$ cat src/rtl/serial_sub_n.sv
// Multi-cycle N-bit subtractor: a - b - bin, STEP bits per clock, LSB slice first.
// Valid/ready handshake on both sides; result registers load only when the last slice completes.
module serial_sub_n #(
  parameter int WIDTH = 8,
  parameter int STEP  = 1
) (
  input  logic             clk,
  input  logic             rst,
  input  logic             in_valid,
  output logic             in_ready,
  input  logic [WIDTH-1:0] a,
  input  logic [WIDTH-1:0] b,
  input  logic             bin,
  output logic             out_valid,
  input  logic             out_ready,
  output logic [WIDTH-1:0] d,
  output logic             bout,
  output logic             ovf,
  output logic             zero
);

  if (WIDTH < 1 || STEP < 1 || STEP > WIDTH || (WIDTH % STEP) != 0) begin : g_bad_step
    $error("serial_sub_n: STEP must be >= 1 and divide WIDTH");
  end

  localparam int NCYC = WIDTH / STEP;
  localparam int CW   = (NCYC > 1) ? $clog2(NCYC) : 1;
  localparam logic [CW-1:0] LAST = CW'(NCYC - 1);

  // state | meaning
  // IDLE  | waiting for operands, in_ready=1
  // RUN   | one STEP-bit slice subtracted per clock
  // DONE  | result presented, waiting for out_ready
  typedef enum logic [1:0] {
    S_IDLE = 2'd0,
    S_RUN  = 2'd1,
    S_DONE = 2'd2
  } state_t;

  state_t           state_q;
  logic [CW-1:0]    cnt_q;
  logic             borrow_q;
  logic [WIDTH-1:0] a_q, b_q, work_q;
  logic             in_ready_q, out_valid_q;
  logic [WIDTH-1:0] d_q;
  logic             bout_q, ovf_q, zero_q;

  logic [STEP-1:0]  slice_a, slice_b;
  logic [STEP:0]    diff;
  logic [WIDTH-1:0] work_d;
  logic             borrow_d;
  logic             ovf_d;
  int               idx;

  // The top bit of the STEP+1-bit difference is set exactly when the slice went negative.
  always_comb begin
    idx      = int'(cnt_q) * STEP;
    slice_a  = a_q[idx +: STEP];
    slice_b  = b_q[idx +: STEP];
    diff     = {1'b0, slice_a} - {1'b0, slice_b} - {{STEP{1'b0}}, borrow_q};
    work_d   = work_q;
    work_d[idx +: STEP] = diff[STEP-1:0];
    borrow_d = diff[STEP];
    ovf_d    = (a_q[WIDTH-1] != b_q[WIDTH-1]) && (work_d[WIDTH-1] != a_q[WIDTH-1]);
  end

  always_ff @(posedge clk) begin
    if (rst) begin
      state_q     <= S_IDLE;
      cnt_q       <= '0;
      borrow_q    <= 1'b0;
      a_q         <= '0;
      b_q         <= '0;
      work_q      <= '0;
      in_ready_q  <= 1'b1;
      out_valid_q <= 1'b0;
      d_q         <= '0;
      bout_q      <= 1'b0;
      ovf_q       <= 1'b0;
      zero_q      <= 1'b0;
    end else begin
      case (state_q)
        S_IDLE: begin
          if (in_valid && in_ready_q) begin
            a_q        <= a;
            b_q        <= b;
            borrow_q   <= bin;
            cnt_q      <= '0;
            work_q     <= '0;
            in_ready_q <= 1'b0;
            state_q    <= S_RUN;
          end
        end
        S_RUN: begin
          work_q   <= work_d;
          borrow_q <= borrow_d;
          if (cnt_q == LAST) begin
            cnt_q       <= '0;
            d_q         <= work_d;
            bout_q      <= borrow_d;
            ovf_q       <= ovf_d;
            zero_q      <= (work_d == '0);
            out_valid_q <= 1'b1;
            state_q     <= S_DONE;
          end else begin
            cnt_q <= cnt_q + CW'(1);
          end
        end
        S_DONE: begin
          if (out_ready) begin
            out_valid_q <= 1'b0;
            in_ready_q  <= 1'b1;
            state_q     <= S_IDLE;
          end
        end
        default: begin
          state_q     <= S_IDLE;
          in_ready_q  <= 1'b1;
          out_valid_q <= 1'b0;
        end
      endcase
    end
  end

  assign in_ready  = in_ready_q;
  assign out_valid = out_valid_q;
  assign d         = d_q;
  assign bout      = bout_q;
  assign ovf       = ovf_q;
  assign zero      = zero_q;

endmodule

$ cat config.mk
export PLATFORM = ihp-sg13g2
export DESIGN_NAME = serial_sub_n
export DESIGN_NICKNAME = d
export VERILOG_FILES = /design/src/rtl/serial_sub_n.sv
export SDC_FILE = /design/constraint.sdc
export NUM_CORES = 1
export LEC_CHECK = 0
export BUFFER_PORTS_ARGS = -buffer_cell sg13g2_buf_2
export CAP_MARGIN = 0
export CORE_AREA = 20 20 155 158
export DETAILED_ROUTE_END_ITERATION = 12
export DIE_AREA = 0 0 175 178
export SYNTH_ARGS = -nofsm -noshare
export SYNTH_HDL_FRONTEND = slang
export SYNTH_SLANG_ARGS = --single-unit
export TNS_END_PERCENT = 20
$ cat constraint.sdc
create_clock -name clk -period 1.3 [get_ports clk]
set_input_delay 0.26 -clock clk [delete_from_list [all_inputs] [get_ports clk]]
set_output_delay 0.26 -clock clk [all_outputs]
set_load 0.1 [all_outputs]
$ cat ihp-sg13g2_excerpts/config.mk
# Excerpt of ihp-sg13g2/config.mk
# The design's config.mk overrides what is set with ?=.
export DONT_USE_CELLS += \
sg13g2_lgcp_1 \
sg13g2_sighold \
sg13g2_slgcp_1 \
sg13g2_dfrbp_2
export MIN_ROUTING_LAYER    ?= Metal2
export MAX_ROUTING_LAYER    ?= Metal5
$ cat ihp-sg13g2_excerpts/tech.lef
# Excerpt of ihp-sg13g2/lef/sg13g2_tech.lef
LAYER Metal2
  TYPE ROUTING ;
  DIRECTION VERTICAL ;
  PITCH 0.48 ;
  WIDTH 0.20 ;
END Metal2
LAYER Metal3
  TYPE ROUTING ;
  DIRECTION HORIZONTAL ;
  PITCH 0.42 ;
  WIDTH 0.20 ;
END Metal3
LAYER Metal4
  TYPE ROUTING ;
  DIRECTION VERTICAL ;
  PITCH 0.48 ;
  WIDTH 0.20 ;
END Metal4
LAYER Metal5
  TYPE ROUTING ;
  DIRECTION HORIZONTAL ;
  PITCH 0.42 ;
  WIDTH 0.20 ;
END Metal5
# Excerpt of ihp-sg13g2/lef/sg13g2_stdcell.lef
SITE CoreSite
  CLASS CORE ;
  SIZE 0.48 BY 3.78 ;
END CoreSite
$ cat ihp-sg13g2_excerpts/setRC.tcl
# Excerpt of ihp-sg13g2/setRC.tcl
# kohm/um and pF/um, for estimates until the routed wires are extracted.
set_layer_rc -layer Metal2 -resistance 2.53519E-03 -capacitance 1.69121E-04
set_layer_rc -layer Metal3 -resistance 1.54329E-03 -capacitance 1.82832E-04
set_layer_rc -layer Metal4 -resistance 6.31424E-04 -capacitance 1.66454E-04
set_layer_rc -layer Metal5 -resistance 6.84051E-04 -capacitance 8.57431E-05
set_wire_rc -signal -resistance 2.07259E-03 -capacitance 1.73072E-04
set_wire_rc -clock -resistance 2.48603E-03 -capacitance 1.44812E-04
$ cat ihp-sg13g2_excerpts/cells.lib
/* Parts of the Liberty data used for synthesis and timing (excerpt, values as in the source).
   Cells: for some kinds of gate, the type with the most instances after synthesis (run 1). It also
   covers part of the worst setup path after layout (run 1). Some of that path's arcs have their
   delay table, in full. Everything else is left out. */
/* ihp-sg13g2/lib/sg13g2_stdcell_typ_1p20V_25C.lib */
library (sg13g2_stdcell_typ_1p20V_25C) {
  delay_model : table_lookup;
  capacitive_load_unit (1,pf);
  leakage_power_unit : "1pW";
  time_unit : "1ns";
  voltage_unit : "1V";
  nom_temperature : 25;
  nom_voltage : 1.2;
  operating_conditions (sg13g2_stdcell_typ_1p20V_25C) {
    process : 1;
    temperature : 25;
    voltage : 1.2;
  }
  lu_table_template (TIMING_DELAY_7x7ds1) {
    variable_1 : input_net_transition;
    variable_2 : total_output_net_capacitance;
  }
  cell (sg13g2_a21oi_1) {
    area : 9.072;
    cell_leakage_power : 114.477;
    pin (Y) {
      direction : "output";
      function : "!((A1*A2)+B1)";
    }
    pin (A1) {
      direction : "input";
      capacitance : 0.00301392;
    }
    pin (A2) {
      direction : "input";
      capacitance : 0.00304949;
    }
    pin (B1) {
      direction : "input";
      capacitance : 0.00287829;
    }
  }
  cell (sg13g2_dfrbpq_1) {
    area : 48.9888;
    cell_leakage_power : 510.516;
    pin (Q) {
      direction : "output";
      function : "IQ";
    }
    pin (CLK) {
      direction : "input";
      capacitance : 0.00276968;
    }
    pin (D) {
      direction : "input";
      capacitance : 0.00141962;
    }
    pin (RESET_B) {
      direction : "input";
      capacitance : 0.00508666;
    }
    ff (IQ,IQN) {
      clear : "RESET_B'";
      clocked_on : "CLK";
      next_state : "D";
    }
  }
  cell (sg13g2_mux4_1) {
    area : 38.1024;
    pin (X) {
      direction : "output";
      function : "(A0*(!S0*!S1))+(A1*(S0*!S1))+(A2*(!S0*S1))+(A3*(S0*S1))";
      timing () {
        related_pin : "A2";
        timing_sense : positive_unate;
        timing_type : combinational;
        cell_fall (TIMING_DELAY_7x7ds1) {
          index_1 ("0.0186, 0.0966, 0.174, 0.3294, 0.6408, 1.263, 2.5074");
          index_2 ("0.001, 0.0234, 0.039, 0.0648, 0.108, 0.18, 0.3");
          values ( \
            "0.169884, 0.250933, 0.290518, 0.351305, 0.448405, 0.608069, 0.873406", \
            "0.201829, 0.282889, 0.322916, 0.383259, 0.48058, 0.640507, 0.905618", \
            "0.227137, 0.308401, 0.348543, 0.40936, 0.506572, 0.666273, 0.931593", \
            "0.26871, 0.352597, 0.393311, 0.454309, 0.551826, 0.71173, 0.977068", \
            "0.330393, 0.419352, 0.461079, 0.523465, 0.621845, 0.782009, 1.04729", \
            "0.414134, 0.513587, 0.557748, 0.622727, 0.72157, 0.882173, 1.14754", \
            "0.521825, 0.639629, 0.688975, 0.756961, 0.860346, 1.02188, 1.28795" \
          );
        }
      }
    }
    pin (A0) {
      direction : "input";
      capacitance : 0.0027824;
    }
    pin (A1) {
      direction : "input";
      capacitance : 0.00275974;
    }
    pin (A2) {
      direction : "input";
      capacitance : 0.00278105;
    }
    pin (A3) {
      direction : "input";
      capacitance : 0.00284281;
    }
    pin (S0) {
      direction : "input";
      capacitance : 0.00824878;
    }
    pin (S1) {
      direction : "input";
      capacitance : 0.00501805;
    }
  }
  cell (sg13g2_nand2_1) {
    area : 7.2576;
    cell_leakage_power : 81.2456;
    pin (Y) {
      direction : "output";
      function : "!(A*B)";
    }
    pin (A) {
      direction : "input";
      capacitance : 0.00288593;
    }
    pin (B) {
      direction : "input";
      capacitance : 0.00297812;
    }
  }
  cell (sg13g2_o21ai_1) {
    area : 9.072;
    cell_leakage_power : 126.64;
    pin (Y) {
      direction : "output";
      function : "!((A1+A2)*B1)";
    }
    pin (A1) {
      direction : "input";
      capacitance : 0.00337155;
    }
    pin (A2) {
      direction : "input";
      capacitance : 0.0033406;
    }
    pin (B1) {
      direction : "input";
      capacitance : 0.00320963;
    }
  }
  cell (sg13g2_xnor2_1) {
    area : 14.5152;
    pin (Y) {
      direction : "output";
      function : "!(A^B)";
      timing () {
        related_pin : "B";
        timing_sense : non_unate;
        timing_type : combinational;
        cell_rise (TIMING_DELAY_7x7ds1) {
          index_1 ("0.0186, 0.0966, 0.174, 0.3294, 0.6408, 1.263, 2.5074");
          index_2 ("0.001, 0.0234, 0.039, 0.0648, 0.108, 0.18, 0.3");
          values ( \
            "0.04714, 0.18021, 0.270233, 0.418857, 0.667403, 1.08137, 1.77114", \
            "0.0754391, 0.216223, 0.306536, 0.455278, 0.70431, 1.11826, 1.80917", \
            "0.0931871, 0.250497, 0.341779, 0.490536, 0.739384, 1.15429, 1.84316", \
            "0.117208, 0.310498, 0.410206, 0.56315, 0.812356, 1.22616, 1.91621", \
            "0.149833, 0.402467, 0.524303, 0.697577, 0.959387, 1.37655, 2.06584", \
            "0.191337, 0.52849, 0.685582, 0.903255, 1.20989, 1.66133, 2.36013", \
            "0.243792, 0.692733, 0.905899, 1.19166, 1.58563, 2.13011, 2.91259" \
          );
        }
      }
    }
    pin (A) {
      direction : "input";
      capacitance : 0.00562179;
    }
    pin (B) {
      direction : "input";
      capacitance : 0.00508831;
    }
  }
}
Cells and area after synthesis (run 1), for the excerpt's cell types
{"lib_cell": "nand2_1", "n": 59, "area_um2": 428.2}
{"lib_cell": "dfrbpq_1", "n": 42, "area_um2": 2057.5}
{"lib_cell": "a21oi_1", "n": 35, "area_um2": 317.5}
{"lib_cell": "o21ai_1", "n": 26, "area_um2": 235.9}
{"lib_cell": "xnor2_1", "n": 2, "area_um2": 29.0}
{"lib_cell": "mux4_1", "n": 1, "area_um2": 38.1}
{"lib_cell": "types not in the excerpt (22)", "n": 102, "area_um2": 985.1}
{"lib_cell": "total", "n": 267, "area_um2": 4091.4}

Slew, load and delay along the final worst setup path (run 1)
With extracted wires. A load is pins plus wire; the timer also models wire resistance, so a delay can differ from the table's value at that load.
{"block": "layout_path_start", "path_type": "reg-to-reg", "launch_clock_arrival_ns": 0.2244}
{"lib_cell": "dfrbpq_2", "pins": "CLK to Q", "edge_in_out": "rise to rise", "input_wire_delay_ns": 0.0000, "input_transition_ns": 0.0427, "load_cap_pF": 0.0364, "cell_delay_ns": 0.2343, "t_out_ns": 0.4586}
{"lib_cell": "mux2_1", "pins": "S to X", "edge_in_out": "rise to fall", "input_wire_delay_ns": 0.0004, "input_transition_ns": 0.0840, "load_cap_pF": 0.0057, "cell_delay_ns": 0.1804, "t_out_ns": 0.6394}
{"lib_cell": "mux4_1", "pins": "A2 to X", "edge_in_out": "fall to fall", "input_wire_delay_ns": 0.0001, "input_transition_ns": 0.0416, "load_cap_pF": 0.0096, "cell_delay_ns": 0.2103, "t_out_ns": 0.8498}
{"lib_cell": "xnor2_1", "pins": "B to Y", "edge_in_out": "fall to rise", "input_wire_delay_ns": 0.0001, "input_transition_ns": 0.0571, "load_cap_pF": 0.0112, "cell_delay_ns": 0.1234, "t_out_ns": 0.9733}
{"lib_cell": "xor2_1", "pins": "A to X", "edge_in_out": "rise to rise", "input_wire_delay_ns": 0.0001, "input_transition_ns": 0.1213, "load_cap_pF": 0.0144, "cell_delay_ns": 0.1960, "t_out_ns": 1.1694}
{"lib_cell": "buf_2", "pins": "A to X", "edge_in_out": "rise to rise", "input_wire_delay_ns": 0.0002, "input_transition_ns": 0.1464, "load_cap_pF": 0.0175, "cell_delay_ns": 0.1350, "t_out_ns": 1.3046}
{"lib_cell": "a21o_1", "pins": "A2 to X", "edge_in_out": "rise to rise", "input_wire_delay_ns": 0.0001, "input_transition_ns": 0.0497, "load_cap_pF": 0.0022, "cell_delay_ns": 0.1018, "t_out_ns": 1.4065}
{"block": "layout_capture", "arrival_ns": 1.4066, "required_time_ns": 1.4112, "setup_slack_ns": 0.0047}

==> results.json, run 1 <==
{
  "drive_gt1_share_pct": 15.0,
  "wl_per_cell_um": 21.5,
  "finalWorstSetupSlack_ns": 0.00470,
  "design.die.area_mm2": 0.0312,
  "setup_viol": 0,
  "chipHeight_um": 178,
  "synth_comb_area_leader": "simple AND/OR/NAND/NOR gates",
  "route.detailed.drc": 0,
  "place_ws_ns": 0.00356,
  "synthTopCellsByCount": "59 x nand2_1, 42 x dfrbpq_1, 35 x a21oi_1",
  "grt_max_degree": 9,
  "startpoint_type": "flop",
  "final_nets": 397,
  "hold_slack_ns": 0.199,
  "io_pins": 34,
  "synth_top_area_share_pct": 50.3,
  "max_slew.worst_pin.slew_ns": 0.298,
  "finClkSkew_ns": 0.00490,
  "drt_iter0_markers": 97,
  "die_width_um": 175,
  "hpwl_um": 6410,
  "yosys.area.top_type": "dfrbpq_1",
  "maxSlewHeadroom_pct": 88.1,
  "routabilityCongestion": 0.493,
  "drt_wl_total_um": 8160,
  "slew_viol_final": 0,
  "diodes": 0,
  "nWellTaps": 0,
  "cts_tree": "done",
  "end_kind": "flop",
  "status": "completed",
  "grt_pass1_vias": 2153,
  "synth_area_per_cell_um2": 15.3,
  "grtUsageTotal_pct": 3.79,
  "yosysMostFrequentCell": "nand2_1",
  "hold_path_class": "input pin to flop",
  "fillerInstances": 1240,
  "maxCapViolations": 0,
  "synth-compound-area-share_pct": 16.0,
  "synth.yosys.seq_area_share_pct": 50.3,
  "ys_ff_latch": 42,
  "firstDrtPassIters": 4,
  "clk_latency_ns": 0.23,
  "rows": 35,
  "cp_max_fo": 6,
  "clkTransAtPathRegs_ns": 0.04,
  "post-route-period-util_pct": 99.6,
  "max_freq_ghz": 0.772,
  "synth_area_mm2": 0.00409,
  "yosys.area_share.simple_pct": 23.9,
  "cp.required_ns": 1.41,
  "yosysWarnings": 1,
  "vias": 2074,
  "syn_inst": 267,
  "synthTopCellsByArea": "dfrbpq_1 50%, nand2_1 10%, a21oi_1 7.8%",
  "leakage_nw": 805,
  "cts_buffer_depth": 2,
  "synthMuxAreaShare_pct": 3.15,
  "htreeDepth": 3,
  "fin_tns_setup_ns": 0,
  "drv_fanout": 0,
  "antenna_found_initial": 0,
  "critPathKind": "flop to flop",
  "register_area_mm2": 0.00206,
  "core_area_mm2": 0.0178,
  "syn2layout_area_growth_pct": 23.5,
  "port_buffers": 33,
  "ys_types": 28,
  "yosys.area_share.xor_xnor_pct": 1.06,
  "grt_pass1_wl_um": 13200,
  "ir_worst_vdd_mv": 5.11,
  "grt_overflow": 0,
  "cellPowerDensity_mw_per_mm2": 525,
  "cts_buffers": 9,
  "ant_nets": 0,
  "worstPathArrival_ns": 1.41,
  "rsz0062_at_grt": "true",
  "hold_viol": 0,
  "post-route-min-period_ns": 1.30,
  "start_util_pct": 23.0,
  "multi_input_area_mm2": 0.00182,
  "clock-sinks": 42,
  "cts_root_buffer": "buf_4",
  "via_per_inst": 5.46,
  "synthFlopType": "dfrbpq_1"
}
sequential cells by signal, indices dropped and copies added (netlist names), 2 cells and up:
name / flops
a_q: 8
b_q: 8
cnt_q: 3
d: 8
state_q: 2
work_q: 7
area by class of cell:
class / instances / share of cell area, %
clock buffers: 9 / 2.59
clock inverters: 6 / 0.647
inverters: 8 / 0.862
multi-input cells: 198 / 36.0
flip-flops and latches: 42 / 40.8
tie cells: 42 / 6.03
repair buffers: 75 / 13.1
worst max-delay path, stage by stage, from the launching register on:
cell and delay [ns]:
dfrbpq_2 0.23, mux2_1 0.18, mux4_1 0.21, xnor2_1 0.12, xor2_1 0.20, buf_2 0.14, a21o_1 0.10
per-layer routing:
metal | part of all wire [%] | vias up | GRT usage [%] | wire length [um]
Metal2 | 47 | 902 | 9.00 | 3880
Metal3 | 49 | 43 | 6.45 | 4040
Metal4 | 3.0 | 0 | 0 | 247
Metal1 | - | 1129 | - | -
Metal5 | 0 | - | 0 | 0
final timing paths:
path | startpoint | to | slack [ns] | depth (start not counted)
worst max-delay path | cnt_q[1]$_SDFFE_PP0P_ | zero$_SDFFE_PP0P_ | 0.005 | 6
worst min register to register | d[4]$_SDFFE_PP0P_ | d[4]$_SDFFE_PP0P_ | 0.30 | 2
worst max register to register | cnt_q[1]$_SDFFE_PP0P_ | zero$_SDFFE_PP0P_ | 0.005 | 6
worst min-delay path | b[1] | b_q[1]$_SDFFE_PP0P_ | 0.20 | 3
per-stage QoR:
step	std cells	instance area, um^2	power (mW)	utilization, %
after global placement	361	4820	2.08	27.1
after CTS	377	5000	2.67	28.1
after global routing	380	5050	2.76	28.4
after detailed placement	361	4820	2.09	27.1
final	380	5050	2.65	28.4
after floorplan	308	4390	2.00	-
what timing repair did:
action	in CTS	in global routing
setup buffers	1	3
hold buffers	0	0
gates resized for setup	1	7
endpoints found under the setup margin	2	19
pin swaps	1	9
cells by family (layout without fill, tap and decap cells):
| logic type | count (synthesis) | in the layout |
|---|---|---|
| simple gates | 120 | 120 |
| other cells | 1 | 42 |
| flops | 42 | 42 |
| buf+inv | 26 | 98 |
| xor+xnor | 3 | 3 |
| mux | 6 | 6 |
| compound gates | 69 | 69 |
placed cells by master (no fill, tap or decap), types with 3 or more instances in the layout:
cell type	n
a21oi_1	35
a221oi_1	3
a22oi_1	3
and2_1	3
and3_1	3
buf_1	30
buf_2	42
buf_4	10
dfrbpq_1	40
inv_1	14
mux2_1	5
nand2_1	59
nand2b_1	7
nand3_1	14
nor2_1	17
nor2b_1	4
nor3_1	4
o21ai_1	26
tiehi	42
report_power, final:
group,total [mW],switching [mW],internal (mW)
Combinational,0.262,0.160,0.101
Sequential,1.82,0.0230,1.80
Clock,0.568,0.299,0.268
Total,2.65,0.482,2.17
No activity file was read; power rests on OpenSTA's default activity.
==> run 2: changes to the inputs <==
==> constraint.sdc (replaced) <==
create_clock -name clk -period 1.1 [get_ports clk]
set_input_delay 0.22 -clock clk [delete_from_list [all_inputs] [get_ports clk]]
set_output_delay 0.22 -clock clk [all_outputs]
set_load 0.1 [all_outputs]
==> results.json, run 2 (synthesis gave the netlist of run 1 again) <==
{
  "post-route-period-util_pct": 113,
  "status": "finished, violations left",
  "r2r_slack_ns": -0.14,
  "grt_max_degree": 9,
  "rsz0062_at_grt": "true",
  "critPathKind": "flop to flop",
  "drt_iter0_markers": 81,
  "hold_viol": 0,
  "path_cells": "mux2_1 > mux4_1 > xnor2_1 > xor2_1 > buf_8 > a21o_1",
  "drive_gt1_share_pct": 15.9,
  "hpwl_um": 6870,
  "drv_fanout": 0,
  "antenna_found_initial": 0,
  "final_nets": 431,
  "ant_nets": 0,
  "cts_tree": "done",
  "min_to": "b_q[0]$_SDFFE_PP0P_",
  "layout_commonest_cell": "buf_1",
  "clkTransAtPathRegs_ns": 0.04,
  "maxCapViolations": 0,
  "critPathMaxStageDelay_ns": 0.22,
  "cp.required_ns": 1.22,
  "whs_path_depth": 3,
  "violations": "setup timing",
  "cp_max_fo": 8,
  "start_util_pct": 23.0,
  "finalWorstSetupSlack_ns": -0.141,
  "finClkSkew_ns": 0.00393,
  "chipHeight_um": 178,
  "cts_buffer_depth": 2,
  "nWellTaps": 0,
  "clk_latency_ns": 0.23,
  "max_freq_ghz": 0.806,
  "drt_wl_total_um": 8510,
  "cts_root_buffer": "buf_4",
  "postCtsHoldBufs": 0,
  "route.detailed.drc": 0,
  "post-route-min-period_ns": 1.24,
  "syn2layout_area_growth_pct": 31.0,
  "hold_slack_ns": 0.154,
  "io_pins": 34,
  "slowest_stage": "dfrbpq_2",
  "diodes": 0,
  "vias": 2082,
  "wl_per_cell_um": 20.5,
  "rr_startpoint": "cnt_q[1]$_SDFFE_PP0P_",
  "worstPathArrival_ns": 1.36,
  "grt_pass1_vias": 2270,
  "grtUsageTotal_pct": 3.91,
  "firstDrtPassIters": 4,
  "grt_pass1_wl_um": 13600,
  "ir_worst_vdd_mv": 4.55,
  "leakage_nw": 791,
  "total_power_mw": 3.19,
  "design.die.area_mm2": 0.0312,
  "final_cell_mix": "60 x buf_1, 57 x nand2_1, 44 x buf_2",
  "via_per_inst": 5.02,
  "routabilityCongestion": 0.494,
  "place_ws_ns": -0.191,
  "r2r_end": "zero$_SDFFE_PP0P_",
  "setup_viol": 12,
  "min_from": "b[0]",
  "die_width_um": 175,
  "rows": 35,
  "hold_path_class": "input pin to flop",
  "startpoint_type": "flop",
  "fillerInstances": 1224,
  "core_area_mm2": 0.0178,
  "fin_tns_setup_ns": -1.18,
  "end_kind": "flop",
  "max_slew.worst_pin.slew_ns": 0.242,
  "htreeDepth": 3,
  "cellPowerDensity_mw_per_mm2": 596,
  "port_buffers": 33,
  "cts_buffers": 9,
  "grt_overflow": 0,
  "slew_viol_final": 0,
  "clock-sinks": 42,
  "r2r_cells": 6,
  "maxSlewHeadroom_pct": 90.3
}
## run 2: changes by cell type in the layout (fill, tap and decap cells not counted), sizes merged
cell and change:
buf +35
## run 2: power breakdown
part           switching [mW]  internal (mW)
sequential             0.0243           2.13
combinational           0.203          0.155
clock                   0.355          0.327
## run 2: how the worst max path moves through the flow
stage,start,endpoint,cells past startpoint
2_1_floorplan,cnt_q[1]$_SDFFE_PP0P_,zero$_SDFFE_PP0P_,6
3_3_place_gp,cnt_q[2]$_SDFFE_PP0P_,work_q[1]$_SDFFE_PP0P_,7
3_5_place_dp,cnt_q[1]$_SDFFE_PP0P_,d[2]$_SDFFE_PP0P_,8
4_1_cts,cnt_q[1]$_SDFFE_PP0P_,zero$_SDFFE_PP0P_,6
5_1_grt,cnt_q[2]$_SDFFE_PP0P_,zero$_SDFFE_PP0P_,7
6_report,cnt_q[1]$_SDFFE_PP0P_,zero$_SDFFE_PP0P_,6
## run 2: repair_timing
action | 4_1_cts | 5_1_grt
hold endpoints to repair | 0 | 0
pin swaps | 9 | 10
gates resized for setup | 6 | 10
endpoints found under the setup margin | 19 | 22
setup buffers | 7 | 3
## run 2: stage by stage
stage / cells / util (%) / cell area [um^2]
6_report: 415 / 30.1 / 5360
5_1_grt: 415 / 30.1 / 5360
4_1_cts: 412 / 29.8 / 5290
3_5_place_dp: 389 / 28.4 / 5050
3_3_place_gp: 389 / 28.4 / 5050
2_1_floorplan: 308 / - / 4390
## run 2: area by class of cell
type / instances / area (um^2) / area share (%)
Sequential cell: 42 / 2060 / 38.5
Tie cell: 42 / 305 / 5.69
Inverter: 8 / 43.5 / 0.813
Clock buffer: 10 / 138 / 2.57
Timing Repair Buffer: 109 / 951 / 17.7
Multi-Input combinational cell: 198 / 1830 / 34.1
Clock inverter: 6 / 32.7 / 0.610
## run 2: worst max-delay path: cells and delay by family (launching register included)
family,cells,cell delay (ns)
multiplexers,2,0.39
flip-flops,1,0.22
XOR/XNOR,2,0.30
buffers and inverters,1,0.12
AO/OA/AOI/OAI,1,0.10
## run 2: metal layers
layer | wire length (um) | GRT usage, %
Metal4 | 140 | 0
Metal5 | 0 | 0
Metal2 | 4420 | 9.83
Metal3 | 3950 | 6.27
==> run 3: changes to the inputs <==
--- a/config.mk
+++ b/config.mk
@@ -7,9 +7,9 @@
 export LEC_CHECK = 0
 export BUFFER_PORTS_ARGS = -buffer_cell sg13g2_buf_2
 export CAP_MARGIN = 0
-export CORE_AREA = 20 20 155 158
+export CORE_AREA = 20 20 176 140
 export DETAILED_ROUTE_END_ITERATION = 12
-export DIE_AREA = 0 0 175 178
+export DIE_AREA = 0 0 196 160
 export SYNTH_ARGS = -nofsm -noshare
 export SYNTH_HDL_FRONTEND = slang
 export SYNTH_SLANG_ARGS = --single-unit
==> results.json, run 3 (synthesis gave the netlist of run 1 again) <==
{
  "cts_root_buffer": "buf_8",
  "clk_latency_ns": 0.18,
  "violations": "setup timing",
  "ir_worst_vdd_mv": 11.7,
  "wl_per_cell_um": 21.7,
  "status": "finished, violations left",
  "die_width_um": 196,
  "startpoint_type": "flop",
  "power_frac_seq_pct": 60.8,
  "intPower_mw": 2.90,
  "end_kind": "flop",
  "r2r_slack_ns": -0.15,
  "drive_gt1_share_pct": 16.6,
  "ant_nets": 0,
  "final_cells": 403,
  "switching_share_pct": 18.3,
  "worstPathArrival_ns": 1.30,
  "post-route-min-period_ns": 1.25,
  "maxCapViolations": 0,
  "rows": 31,
  "grt_overflow": 0,
  "cts_buffer_depth": 2,
  "maxSlewHeadroom_pct": 91.1,
  "chipHeight_um": 160,
  "post-route-period-util_pct": 114,
  "vias": 2132,
  "max_slew.worst_pin.slew_ns": 0.222,
  "finClkSkew_ns": 0.00435,
  "rsz0062_at_grt": "true",
  "design.die.area_mm2": 0.0314,
  "cp.required_ns": 1.15,
  "layout_commonest_cell": "nand2_1",
  "final_cell_mix": "58 x nand2_1, 50 x buf_1, 42 x tiehi",
  "critPathKind": "flop to flop",
  "combinationalPowerShare_pct": 9.5,
  "drv_fanout": 0,
  "grt_pass1_wl_um": 13700,
  "placed_cells": 382,
  "whs_path_depth": 3,
  "antenna_found_initial": 0,
  "total_power_mw": 3.55,
  "routabilityCongestion": 0.498,
  "grt_max_degree": 9,
  "setup_viol": 12,
  "route.detailed.drc": 0,
  "clock-sinks": 42,
  "grtUsageTotal_pct": 3.86,
  "diodes": 0,
  "multi_input_area_mm2": 0.00185,
  "cts_tree": "done",
  "p_clk_share_pct": 29.7,
  "postCtsHoldBufs": 0,
  "htreeDepth": 3,
  "drt_iter0_markers": 102,
  "hold_path_class": "input pin to flop",
  "core_area_mm2": 0.0182,
  "slew_viol_final": 0,
  "max_freq_ghz": 0.798,
  "fillerInstances": 1280,
  "cp_max_fo": 5,
  "syn2layout_area_growth_pct": 31.2,
  "cellPowerDensity_mw_per_mm2": 661,
  "via_per_inst": 5.29,
  "leakage_nw": 816,
  "clkTransAtPathRegs_ns": 0.03,
  "nWellTaps": 0,
  "final_nets": 419,
  "port_buffers": 33,
  "hpwl_um": 7020,
  "io_pins": 34,
  "grt_pass1_vias": 2233,
  "start_util_pct": 22.5,
  "r2r_cells": 7,
  "place_ws_ns": -0.219,
  "cts_buffers": 9,
  "switchingPower_mw": 0.651,
  "finalWorstSetupSlack_ns": -0.152,
  "firstDrtPassIters": 4,
  "register_area_mm2": 0.00206,
  "drt_wl_total_um": 8760,
  "hold_viol": 0
}
==> run 3: what timing repair did <==
| action | 4_1_cts | 5_1_grt |
|---|---|---|
| gates resized for setup | 11 | 11 |
| endpoints found under the setup margin | 21 | 23 |
| setup buffers | 6 | 1 |
| pin swaps | 14 | 8 |
==> run 3: worst paths after layout <==
check                                      startpoint                    end
worst min register to register      d[4]$_SDFFE_PP0P_      d[4]$_SDFFE_PP0P_
worst max-delay path            cnt_q[2]$_SDFFE_PP0P_  borrow_q$_SDFFE_PP0P_
worst max register to register  cnt_q[2]$_SDFFE_PP0P_  borrow_q$_SDFFE_PP0P_
worst min-delay path                             b[2]    b_q[2]$_SDFFE_PP0P_
==> run 3: metrics by stage <==
stage	cell area, um^2	TNS (ns)	util [%]	hold WS (ns)
final	5370	-1.49	29.5	0.211
after global routing	5370	-2.25	29.5	0.204
after CTS	5310	-1.41	29.1	0.207
after detailed placement	4980	-2.55	27.3	0.290
after global placement	4980	-2.24	27.3	0.286
after floorplan	4390	-4.59	-	0.274
==> run 3: routing by layer <==
| layer | vias up | global-route usage (%) | wire length, um |
|---|---|---|---|
| Metal4 | 0 | 0 | 104 |
| Metal1 | 1172 | - | - |
| Metal5 | - | 0 | 0 |
| Metal3 | 20 | 7.16 | 4450 |
| Metal2 | 940 | 8.36 | 4210 |
==> run 3: layout make-up <==
class,count,share of cell area [%]
repair buffers,97,16.0
tie cells,42,5.68
clock inverters,6,0.608
flip-flops and latches,42,38.4
clock buffers,10,4.09
inverters,8,0.811
multi-input cells,198,34.4
==> run 3: power by group through the flow <==
stage	Combinational (mW)	Clock (mW)	Sequential, mW
after floorplan	0.185	0	2.18
after global placement	0.316	0	2.18
after detailed placement	0.321	0	2.18
after CTS	0.329	1.07	2.16
after global routing	0.373	1.13	2.16
final	0.337	1.05	2.16
==> run 3: worst max-delay path: stages (launching register included) <==
cell      delay, ns
dfrbpq_2       0.21
mux2_1         0.17
a221oi_1       0.19
or2_1          0.13
buf_2          0.10
a21oi_2        0.06
o21ai_1        0.16
a221oi_1       0.11
